### src/rtl/sum_sequencer_if.sv
// Memory read channel between the sum sequencer (master) and a word memory (slave).
// Requests use a grant handshake; returns come back in issue order on mem_rvalid.
interface sum_sequencer_if #(
    parameter int ADDR_W = 4,
    parameter int DATA_W = 16
) ();
    logic              mem_rd;
    logic [ADDR_W-1:0] mem_addr;
    logic              mem_gnt;
    logic [DATA_W-1:0] mem_rdata;
    logic              mem_rvalid;

    modport master (
        output mem_rd,
        output mem_addr,
        input  mem_gnt,
        input  mem_rdata,
        input  mem_rvalid
    );

    modport slave (
        input  mem_rd,
        input  mem_addr,
        output mem_gnt,
        output mem_rdata,
        output mem_rvalid
    );
endinterface

### src/rtl/sum_sequencer.sv
// Reads DEPTH words with up to MAX_OUT reads in flight, sums the returns and
// reports the pass length; unsolicited returns raise a sticky error.
module sum_sequencer #(
    parameter int DEPTH   = 16,
    parameter int ADDR_W  = 4,
    parameter int DATA_W  = 16,
    parameter int SUM_W   = 32,
    parameter int CYC_W   = 32,
    parameter int MAX_OUT = 4
) (
    input  logic             clock,
    input  logic             resetN,
    input  logic             start,
    sum_sequencer_if.master  mem,
    output logic [SUM_W-1:0] sum,
    output logic [CYC_W-1:0] cycle,
    output logic             busy,
    output logic             done,
    output logic             err
);
    localparam int OUT_W = $clog2(MAX_OUT + 1);

    localparam logic [1:0] S_IDLE  = 2'd0;
    localparam logic [1:0] S_ISSUE = 2'd1;
    localparam logic [1:0] S_DRAIN = 2'd2;
    localparam logic [1:0] S_DONE  = 2'd3;

    localparam logic [ADDR_W-1:0] LAST_ADDR = ADDR_W'(DEPTH - 1);
    localparam logic [OUT_W-1:0]  MAX_OUT_V = OUT_W'(MAX_OUT);

    logic [1:0]        r_state;
    logic [1:0]        w_state_next;
    logic [ADDR_W-1:0] r_addr;
    logic [OUT_W-1:0]  r_out;
    logic [OUT_W-1:0]  w_out_next;
    logic [SUM_W-1:0]  r_sum;
    logic [CYC_W-1:0]  r_cycle;
    logic              r_err;
    logic              w_busy;
    logic              w_start;
    logic              w_rd;
    logic              w_xfer;
    logic              w_ret;
    logic              w_spur;

    assign w_busy  = (r_state == S_ISSUE) || (r_state == S_DRAIN);
    assign w_start = start && !w_busy;
    // Request depends on registered credit only, so a credit freed this cycle waits one cycle.
    assign w_rd    = (r_state == S_ISSUE) && (r_out < MAX_OUT_V);
    assign w_xfer  = w_rd && mem.mem_gnt;
    assign w_ret   = mem.mem_rvalid && (r_out != '0);
    assign w_spur  = mem.mem_rvalid && (r_out == '0);

    always_comb begin
        w_out_next = r_out;
        if (w_xfer && !w_ret) begin
            w_out_next = r_out + OUT_W'(1);
        end else if (!w_xfer && w_ret) begin
            w_out_next = r_out - OUT_W'(1);
        end
    end

    always_comb begin
        w_state_next = r_state;
        case (r_state)
            S_IDLE, S_DONE: if (start)                           w_state_next = S_ISSUE;
            S_ISSUE:        if (w_xfer && r_addr == LAST_ADDR)   w_state_next = S_DRAIN;
            S_DRAIN:        if (w_out_next == '0)                w_state_next = S_DONE;
            default:                                             w_state_next = S_IDLE;
        endcase
    end

    always_ff @(posedge clock or negedge resetN) begin
        if (!resetN) begin
            r_state <= S_IDLE;
            r_addr  <= '0;
            r_out   <= '0;
            r_sum   <= '0;
            r_cycle <= '0;
            r_err   <= 1'b0;
        end else begin
            r_state <= w_state_next;
            if (w_start) begin
                r_addr  <= '0;
                r_out   <= '0;
                r_sum   <= '0;
                r_cycle <= '0;
                r_err   <= 1'b0;
            end else begin
                r_out <= w_out_next;
                if (w_ret) begin
                    r_sum <= r_sum + SUM_W'(mem.mem_rdata);
                end
                if (w_spur) begin
                    r_err <= 1'b1;
                end
                if (w_busy && (r_cycle != '1)) begin
                    r_cycle <= r_cycle + CYC_W'(1);
                end
                // The address parks on the last word rather than wrapping.
                if (w_xfer && (r_addr != LAST_ADDR)) begin
                    r_addr <= r_addr + ADDR_W'(1);
                end
            end
        end
    end

    assign mem.mem_rd   = w_rd;
    assign mem.mem_addr = r_addr;
    assign sum          = r_sum;
    assign cycle        = r_cycle;
    assign busy         = w_busy;
    assign done         = (r_state == S_DONE);
    assign err          = r_err;
endmodule
### src/flat_wrapper.sv
// flat-port wrapper written by rule: the top's interface ports become plain ports
module sum_sequencer_flat 
#(
    parameter int DEPTH   = 16,
    parameter int ADDR_W  = 4,
    parameter int DATA_W  = 16,
    parameter int SUM_W   = 32,
    parameter int CYC_W   = 32,
    parameter int MAX_OUT = 4
)
  (clock, resetN, start, sum, cycle, busy, done, err, mem_mem_rd, mem_mem_addr, mem_mem_gnt, mem_mem_rdata, mem_mem_rvalid);
  sum_sequencer_if #(.ADDR_W(ADDR_W), .DATA_W(DATA_W)) mem_i ();
  input  logic clock;
  input  logic resetN;
  input  logic start;
  output logic [SUM_W-1:0] sum;
  output logic [CYC_W-1:0] cycle;
  output logic busy;
  output logic done;
  output logic err;
  output wire logic [$bits(mem_i.mem_rd)-1:0] mem_mem_rd;
  output wire logic [$bits(mem_i.mem_addr)-1:0] mem_mem_addr;
  input wire logic [$bits(mem_i.mem_gnt)-1:0] mem_mem_gnt;
  input wire logic [$bits(mem_i.mem_rdata)-1:0] mem_mem_rdata;
  input wire logic [$bits(mem_i.mem_rvalid)-1:0] mem_mem_rvalid;
  assign mem_mem_rd = mem_i.mem_rd;
  assign mem_mem_addr = mem_i.mem_addr;
  assign mem_i.mem_gnt = mem_mem_gnt;
  assign mem_i.mem_rdata = mem_mem_rdata;
  assign mem_i.mem_rvalid = mem_mem_rvalid;
  sum_sequencer #(.DEPTH(DEPTH), .ADDR_W(ADDR_W), .DATA_W(DATA_W), .SUM_W(SUM_W), .CYC_W(CYC_W), .MAX_OUT(MAX_OUT)) u_core (.clock(clock), .resetN(resetN), .start(start), .mem(mem_i), .sum(sum), .cycle(cycle), .busy(busy), .done(done), .err(err));
endmodule
### config.mk
export PLATFORM = ihp-sg13g2
export DESIGN_NAME = sum_sequencer_flat
export DESIGN_NICKNAME = d
export VERILOG_FILES = /design/src/rtl/sum_sequencer_if.sv /design/src/rtl/sum_sequencer.sv /design/src/flat_wrapper.sv
export SDC_FILE = /design/constraint.sdc
export NUM_CORES = 1
export LEC_CHECK = 0
export ABC_AREA = 1
export ABC_CLOCK_PERIOD_IN_PS = 3400
export CORE_ASPECT_RATIO = 0.5
export CORE_MARGIN = 35
export CORE_UTILIZATION = 25
export DETAILED_ROUTE_END_ITERATION = 10
export DONT_BUFFER_PORTS = 1
export PLACE_DENSITY = 0.49
export SLEW_MARGIN = 20
export SYNTH_ARGS = -nofsm -noshare
export SYNTH_HDL_FRONTEND = slang
export SYNTH_SLANG_ARGS = --single-unit
### constraint.sdc
create_clock -name clock -period 3.4 [get_ports clock]
set_input_delay 0.51 -clock clock [delete_from_list [all_inputs] [get_ports clock]]
set_output_delay 0.51 -clock clock [all_outputs]
set_load 0.05 [all_outputs]
==> results of run 1 <==
[power by group through the flow]
stage	logic, mW	clock network [mW]	registers [mW]
after detailed placement	0.802	0	1.89
after global routing	0.900	1.09	1.90
after CTS	0.806	1.05	1.88
after floorplan	0.582	0	1.88
after global placement	0.795	0	1.89
final	0.786	1.02	1.86
[registers in the layout (all words and copies together), names as in the netlist]
name / cells
u_core.err: 1
u_core.r_state: 2
u_core.sum: 32
u_core.mem.mem_addr: 4
u_core.cycle: 32
u_core.r_out: 3
[layout make-up]
cell class	count	area (um^2)	share of cell area [%]
multi-input combinational	420	3665	42.06
clock buffer	17	749.3	8.599
clock inverter	6	32.66	0.3748
inverter	77	424.6	4.872
timing repair buffer	29	217.7	2.498
sequential	74	3625	41.60
[cell families (layout without fill, tap and decap cells)]
family / after synthesis / in the layout
AOI/OAI and AO/OA: 111 / 111
xor gates and xnor gates: 8 / 8
buffers and inverters: 92 / 129
DFF: 74 / 74
muxes: 1 / 1
and+or+nand+nor: 300 / 300
[worst max-delay path, cell delays in order, from the launching register on]
cell      delay, ns
dfrbpq_1       0.37
xor2_1         0.19
nand2_1        0.09
o21ai_1        0.08
nand2_1        0.09
nand2_1        0.07
nand2_1        0.07
nand2b_1       0.06
nand3_1        0.14
nand2b_1       0.09
nand3_1        0.14
nand2_1        0.08
nand3_1        0.11
nand2_1        0.06
nand2b_1       0.08
nand2b_1       0.07
nand3_1        0.13
nand2_1        0.10
nand3_1        0.15
nor2_1         0.22
nand3_1        0.17
nand2_1        0.06
nand2_1        0.05
nor2_1         0.05
[worst max-delay path by stage]
stage,startpoint,cells after the start,endpoint,slack (ns)
2_1_floorplan,u_core.cycle[1]$_DFFE_PN0P_,17,u_core.cycle[14]$_DFFE_PN0P_,0.84
3_3_place_gp,mem_mem_rdata[0],24,u_core.sum[31]$_DFFE_PN0P_,0.46
3_5_place_dp,mem_mem_rdata[0],24,u_core.sum[31]$_DFFE_PN0P_,0.49
4_1_cts,u_core.sum[1]$_DFFE_PN0P_,23,u_core.sum[31]$_DFFE_PN0P_,0.51
5_1_grt,u_core.sum[1]$_DFFE_PN0P_,23,u_core.sum[31]$_DFFE_PN0P_,0.17
6_report,u_core.sum[1]$_DFFE_PN0P_,23,u_core.sum[28]$_DFFE_PN0P_,0.57
[metrics by stage]
stage | instances | hold WS (ns) | instance area [um^2]
CTS | 623 | 0.2901 | 8715
floorplan | 586 | 0.2862 | 7911
finish | 623 | 0.3079 | 8715
detailed placement | 600 | 0.3106 | 7933
global route | 623 | 0.2850 | 8715
global placement | 600 | 0.3068 | 7933
[Yosys cell counts, types with 5 or more instances]
| library cell | instances | area, um^2 |
|---|---|---|
| a21oi_1 | 46 | 417.3 |
| and2_1 | 5 | 45.36 |
| and3_1 | 5 | 63.50 |
| buf_1 | 8 | 58.06 |
| dfrbpq_1 | 74 | 3625 |
| inv_1 | 76 | 413.7 |
| nand2_1 | 111 | 805.6 |
| nand2b_1 | 14 | 127.0 |
| nand3_1 | 33 | 299.4 |
| nand4_1 | 9 | 97.98 |
| nor2_1 | 75 | 544.3 |
| nor2b_1 | 8 | 72.58 |
| nor3_1 | 26 | 235.9 |
| nor3_2 | 9 | 147.0 |
| o21ai_1 | 57 | 517.1 |
[per-layer routing]
| layer | routed length [um] | up-vias | GRT usage (%) |
|---|---|---|---|
| Metal2 | 11260 | 1732 | 10.36 |
| Metal5 | 0 | - | 0 |
| Metal3 | 7323 | 38 | 5.733 |
| Metal1 | - | 2042 | - |
| Metal4 | 201 | 0 | 0.006652 |
==> metrics, run 1 <==
Mapped Nets=607; Global Route Usage Sum=3.910%; commonest non-fill, non-tap cell in the layout=nand2_1; final WL=approximately 19 mm; P_sw=around 1.2 mW; Taps Inserted=0; max_slew headroom=between 80% and 90%; first-pass GRT wire length=27.83 mm; num rows=32; worst reg2reg setup slack=0.57 ns; Final min period=around 2.8 ns; status=complete, but fails checks; drt pass-1 iters=4; flops & latches, synth=74; Final Total Pwr=3.674 mW; number of global-route vias before repair=3805; total leakage power=1390 nW; postcts setup bufs=0; Root Buffer Master=buf_8; n_diodes=0; CTS Buf Count=17; largest net degree at the start of global routing=75; CTS Sinks=74; First DRT Iteration DRCs=213; antenna violations before repair=0; routability cong.=just under 0.5; Die Width=about 320 um; post-detail-place hpwl=14.58 mm; xor and xnor area share after synthesis=1.468%; Core Region=between 30000 and 40000 um^2; crit path max fanout=5; fmax=around 350 MHz; Min-Delay Endpoint=u_core.sum[0]$_DFFE_PN0P_; H-tree Lvls=4; Clock Path Buffers=2; Die Y=195.8 um; area fraction in compound gates after synthesis=13.07%; maxcap violations=0; share of layout cells above drive strength 1=4.976%; failing checks=fanout limit; reg2reg end=u_core.sum[28]$_DFFE_PN0P_; Vias=around 3.8k; switching share of power=33.56%; Critical Path Start Type=flip-flop; mapped cell area=7911 um^2; share of total power in the clock network=27.9%; Final Hold Violating Endpoints=0; CTS hold repair buffers=0; CTS tree=built; Critical Path End Type=flip-flop; Hold Crit Start=start; Port Buf Inserts=0; Filler Cells Inserted=2077; CP arrival=~3 ns; post-route clock skew=approximately 0.0057 ns; YS warnings=1; post-synthesis sequential area ratio=~46%; Worst-path clk slew=0.03 ns; Core Util, Final=about 29%; io pins=93; Req. time, crit path=3.57 ns; total grt overflow=0; hold crit path type=primary input to flip-flop; hold depth=1; routed vias/inst=6.119; simple-gate area share of the yosys netlist=31.56%; P&R area growth vs syn=10.16%; fin nets=640; max-fanout violation count=1; worst r2r src=u_core.sum[1]$_DFFE_PN0P_; # resized after CTS=0; Max Transition Viols Final=0; P per Cell Area=between 400 and 500 nW/um^2; commonest non-fill, non-tap cells in the layout=111 x nand2_1, 82 x inv_1, 75 x nor2_1; Comb pwr share=21.4%; maximum VDD drop=0.01037 V; Finish-stage setup viols=0; dominant synthesized flop cell=dfrbpq_1; WL per Instance=about 30 um; clock insertion delay at the later pin of the skew report=0.29 ns; largest family of logic cells by synthesized area=simple AND/OR/NAND/NOR gates; distinct cell type count after synthesis=28; pre-CTS WS=about 0.5 ns; initial core utilization=26.00%; RSZ-0062 raised after global routing=false; sequential power share=50.7%; Synth Instances=586; Reg2Reg Depth=23; mux contribution to synthesized area=less than 1%; post-route ant nets=0; PnR worst setup slack=0.5667 ns; Final period util=83.33%; Crit Path Class=flip-flop to flip-flop; cell internal pwr=2.439 mW; Least-Margin Pin Slew=0.4838 ns; setup TNS=0 ns; Post-Syn Area per Cell=around 13 um^2; DIE AREA=62960 um^2; number of remaining DRC errors=0
Power figures use the tool's default switching activity.
==> run 2, diff against run 1 <==
- ABC_AREA: 1 -> 0
- ABC_CLOCK_PERIOD_IN_PS: 3400 -> 2800
- PLACE_DENSITY: 0.49 -> 0.48
- clock period: 3.4 -> 2.8 ns (I/O delays scaled with it)
==> metrics, run 2 <==
status=complete, but fails checks; failing checks=fanout limit; Mapped Nets=around 600; commonest non-fill, non-tap cell in the layout=o21ai_1; P per Cell Area=516.7 nW/um^2; Root Buffer Master=buf_8; most frequent cell after synthesis=o21ai_1; # resized after CTS=0; Final min period=2.148 ns; Max Transition Viols Final=0; Final Total Pwr=about 4.8 mW; hold crit path type=primary input to flip-flop; PnR worst setup slack=0.6519 ns; number of remaining DRC errors=0; Die Width=~330 um; Final period util=76.72%; fin nets=slightly above 600; Post-Syn Area per Cell=14.67 um^2; CTS hold repair buffers=0; setup TNS=0 ns; Req. time, crit path=2.98 ns; CTS Sinks=74; Global Route Usage Sum=4.038%; number of global-route vias before repair=4017; pre-CTS WS=around 0.62 ns; Synth area leaders=dfrbpq_1 43%, o21ai_1 8.0%, nor2_1 6.1%; Clock Path Buffers=2; Synth Instances=580; Critical Path Start Type=flip-flop; max-fanout violation count=1; DIE AREA=66340 um^2; YS warnings=1; fmax=465.5 MHz; design area=around 9200 um^2; post-synth top area share=about 43%; Taps Inserted=0; Critical Path End Type=flip-flop; CTS tree=built; io pins=93; dominant synthesized flop cell=dfrbpq_1; post-route ant nets=0; CTS Buf Count=17; synth cell count leaders=75 x o21ai_1, 74 x dfrbpq_1, 72 x nor2_1; n_diodes=0; total grt overflow=0; Final Hold Violating Endpoints=0; total leakage power=1498 nW; post-detail-place hpwl=around 15 mm; WL per Instance=33.37 um; Worst-path clk slew=0.03 ns; Placed Area=around 8400 um^2; initial core utilization=26.18%; routed vias/inst=around 6.7; final WL=20.19 mm; drt pass-1 iters=4; mapped cell area=8511 um^2; H-tree Lvls=4; antenna violations before repair=0; Die Y=between 200 and 250 um; Finish-stage setup viols=0; max_slew headroom=around 80%; maximum VDD drop=0.005205 V; RSZ-0062 raised after global routing=false; flops & latches, synth=74; Crit Path Class=flip-flop to flip-flop; maxcap violations=0; largest net degree at the start of global routing=75; num rows=33; post-route clock skew=0.008136 ns; Port Buf Inserts=0; distinct cell type count after synthesis=33; routability cong.=0.4798; post-synthesis sequential area ratio=42.59%; commonest non-fill, non-tap cells in the layout=75 x o21ai_1, 74 x dfrbpq_1, 72 x nor2_1; CP arrival=~2.3 ns; share of layout cells above drive strength 1=3.802%; Vias=4030; Core Util, Final=28.31%; Filler Cells Inserted=about 2.2k; Least-Margin Pin Slew=0.5570 ns; First DRT Iteration DRCs=256; crit path max fanout=8; Core Region=32510 um^2; postcts setup bufs=0; first-pass GRT wire length=30.07 mm; clock insertion delay at the later pin of the skew report=0.30 ns; P&R area growth vs syn=8.122%; cell taking the most area after synthesis=dfrbpq_1
## run 2: cell count changes in the layout (fill, tap and decap cells not counted), moves of 13 or more
cell	delta
and2_1	+20
xnor2_1	+13
buf_1	+13
nand2_1	-73
inv_1	-51
o21ai_1	+18
a21o_1	+13
## run 2: path summary, 6_finish.rpt
kind | startpoint | to | slack [ns] | cells after the start
min in group asynchronous | resetN | u_core.sum[0]$_DFFE_PN0P_ | 0.24 | 0
max reg2reg | u_core.cycle[16]$_DFFE_PN0P_ | u_core.cycle[7]$_DFFE_PN0P_ | 0.65 | 9
max in group asynchronous | resetN | u_core.cycle[24]$_DFFE_PN0P_ | 2.49 | 0
min reg2reg | u_core.r_state[0]$_DFFE_PN0P_ | u_core.r_state[0]$_DFFE_PN0P_ | 0.33 | 2
max | u_core.cycle[16]$_DFFE_PN0P_ | u_core.cycle[7]$_DFFE_PN0P_ | 0.65 | 9
min | start | u_core.r_state[1]$_DFFE_PN0P_ | 0.20 | 1
## run 2: report_power, final
group / total (mW) / switching (mW) / internal (mW)
registers: 2.35 / 0.542 / 1.80
clock network: 1.24 / 0.381 / 0.860
logic: 1.17 / 0.720 / 0.447
total: 4.75 / 1.64 / 3.11
## run 2: worst max-delay path: stages (launching register included)
cell      delay, ns
dfrbpq_1       0.37
and4_1         0.25
and3_1         0.15
and4_1         0.19
nand4_1        0.20
o21ai_1        0.26
buf_1          0.20
buf_1          0.20
a21o_1         0.11
a21o_1         0.10
## run 2: cell type report
cell class	count	area [um^2]	area share (%)
clock inverters	6	32.66	0.3549
inverters	26	143.3	1.558
flip-flops and latches	74	3625	39.39
repair buffers	42	306.6	3.332
clock buffers	17	749.3	8.143
multi-input cells	440	4345	47.22
## run 2: logic make-up (layout without fill, tap and decap cells)
group,count (synthesis),count (layout),share of synthesized area (%)
XOR/XNOR,26,26,4.434
AND/OR/NAND/NOR,258,258,27.41
flip-flops,74,74,42.59
multiplexers,14,14,3.006
buffers and inverters,66,91,6.353
AO/OA/AOI/OAI,142,142,16.20
## run 2: per-stage QoR
step	hold WS, ns	std cells
after global routing	0.1866	605
after CTS	0.1902	605
after detailed placement	0.3302	582
final	0.2008	605
after floorplan	0.3071	580
after global placement	0.3254	582
## run 2: routing by layer
layer	share of wire [%]	vias to the layer above	routed length [um]	global-route usage (%)
Metal2	58	1886	11630	10.42
Metal4	0.92	0	186	0
Metal3	41	30	8372	6.185
Metal1	-	2114	-	-
Metal5	0	-	0	0
==> run 3, diff against run 2 <==
- ABC_AREA: 0 -> 1
- ABC_CLOCK_PERIOD_IN_PS: 2800 -> 2110
- PLACE_DENSITY: 0.48 -> 0.49
- clock period: 2.8 -> 2.11 ns (I/O delays scaled with it)
==> metrics, run 3 (synthesis gave the netlist of run 1 again) <==
clock insertion delay at the later pin of the skew report=0.29 ns; routed vias/inst=5.640; Final period util=111.3%; total grt overflow=0; total leakage power=1309 nW; Die Y=~200 um; Max Transition Viols Final=0; Die Width=321.6 um; CTS Sinks=74; maxcap violations=0; first-pass GRT wire length=31.70 mm; status=complete, but fails checks; crit path max fanout=2; post-route ant nets=0; Crit Path Class=flip-flop to flip-flop; final WL=20.88 mm; PnR worst setup slack=-0.2383 ns; Root Buffer Master=buf_8; Taps Inserted=0; Vias=4444; n_diodes=0; Final min period=2.348 ns; P per Cell Area=623.5 nW/um^2; Routed Metal2 length=12.37 mm; fmax=425.8 MHz; post-detail-place hpwl=15.22 mm; CTS hold repair buffers=0; Clock Path Buffers=2; Critical Path End Type=flip-flop; commonest non-fill, non-tap cells in the layout=164 x buf_1, 99 x nand2_1, 80 x inv_1; largest net degree at the start of global routing=75; setup TNS=-7.872 ns; Critical Path Start Type=flip-flop; P&R area growth vs syn=30.00%; initial core utilization=about a quarter; commonest non-fill, non-tap cell in the layout=buf_1; Least-Margin Pin Slew=0.3652 ns; antenna violations before repair=0; number of global-route vias before repair=~4.5k; max_slew headroom=85.44%; RSZ-0062 raised after global routing=true; share of layout cells above drive strength 1=12.69%; Port Buf Inserts=0; cell mode on critical path=buf_1; max-fanout violation count=1; hold crit path type=primary input to flip-flop; maximum VDD drop=0.006243 V; First DRT Iteration DRCs=154; WL per Instance=26.49 um; routability cong.=0.4897; Core Region=30420 um^2; H-tree Lvls=4; CTS Buf Count=17; CTS tree=built; Metal4 routed WL=430 um; fin nets=796; Worst path max stage delay=roughly 0.18 ns; Metal3 wire length=approximately 8.1 mm; drt pass-1 iters=4; Final Hold Violating Endpoints=0; Global Route Usage Sum=under 10%; Worst-path clk slew=roughly 0.030 ns; pre-CTS WS=-0.2383 ns; Final Total Pwr=approximately 6.4 mW; DIE AREA=62960 um^2; critical path's slowest cell=dfrbpq_2; post-route clock skew=0.004464 ns; failing checks=fanout limit, setup timing; num rows=32; io pins=93; Req. time, crit path=2.27 ns; number of remaining DRC errors=0; CP arrival=2.50 ns; Finish-stage setup viols=48
==> run 3: cell type report <==
cell class	count	area, um^2
Clock buffer	26	814.7
Clock inverter	6	32.66
Fill cell	2019	20140
Inverter	77	431.8
Multi-Input combinational cell	420	3807
Sequential cell	74	3636
Timing Repair Buffer	185	1562
==> run 3: worst paths after layout <==
check	cells after the start	slack [ns]	endpoint	start
setup / recovery	30	-0.24	u_core.sum[1]$_DFFE_PN0P_	u_core.sum[1]$_DFFE_PN0P_
min in group asynchronous	0	0.13	u_core.sum[21]$_DFFE_PN0P_	resetN
max in group asynchronous	0	1.92	u_core.cycle[22]$_DFFE_PN0P_	resetN
hold / removal	1	0.11	u_core.sum[0]$_DFFE_PN0P_	start
hold reg to reg	2	0.31	u_core.r_state[1]$_DFFE_PN0P_	u_core.r_state[1]$_DFFE_PN0P_
setup reg to reg	30	-0.24	u_core.sum[1]$_DFFE_PN0P_	u_core.sum[1]$_DFFE_PN0P_
==> run 3: metrics by stage <==
step,utilization (%),hold slack (ns),cell area [um^2],cells
2_1_floorplan,-,0.2862,7936,586
3_3_place_gp,28.41,0.3042,8644,684
3_5_place_dp,28.41,0.3050,8644,684
4_1_cts,33.62,0.09297,10230,798
5_1_grt,33.80,0.08469,10280,788
6_report,33.80,0.1057,10280,788
==> run 3: where the power goes <==
part           total (mW)  internal (mW)  switching (mW)
registers            2.66           2.38           0.280
logic                2.05          0.705            1.34
clock network        1.71           1.19           0.518
==> run 3: timing repair <==
item                       in CTS  in global routing
setup buffers                  84                 14
setup endpoints to repair      47                 56
gates resized for setup        22                 33
pin swaps                       7                 23
==> run 3: critical path: cells and delay by family, from the launching register on <==
family                 cells  cell delay (ns)
XOR/XNOR                   1             0.12
AO/OA/AOI/OAI              1             0.06
buffers and inverters     26             1.69
AND/OR/NAND/NOR            2             0.15
flip-flops                 1             0.18
==> run 3: per-layer routing <==
metal | GRT usage [%] | vias to the layer above | part of all wire [%]
Metal1 | - | 2375 | -
Metal2 | 11.83 | 1994 | 59
Metal3 | 6.269 | 75 | 39
Metal4 | 0.05321 | 0 | 2.1
Metal5 | 0 | - | 0
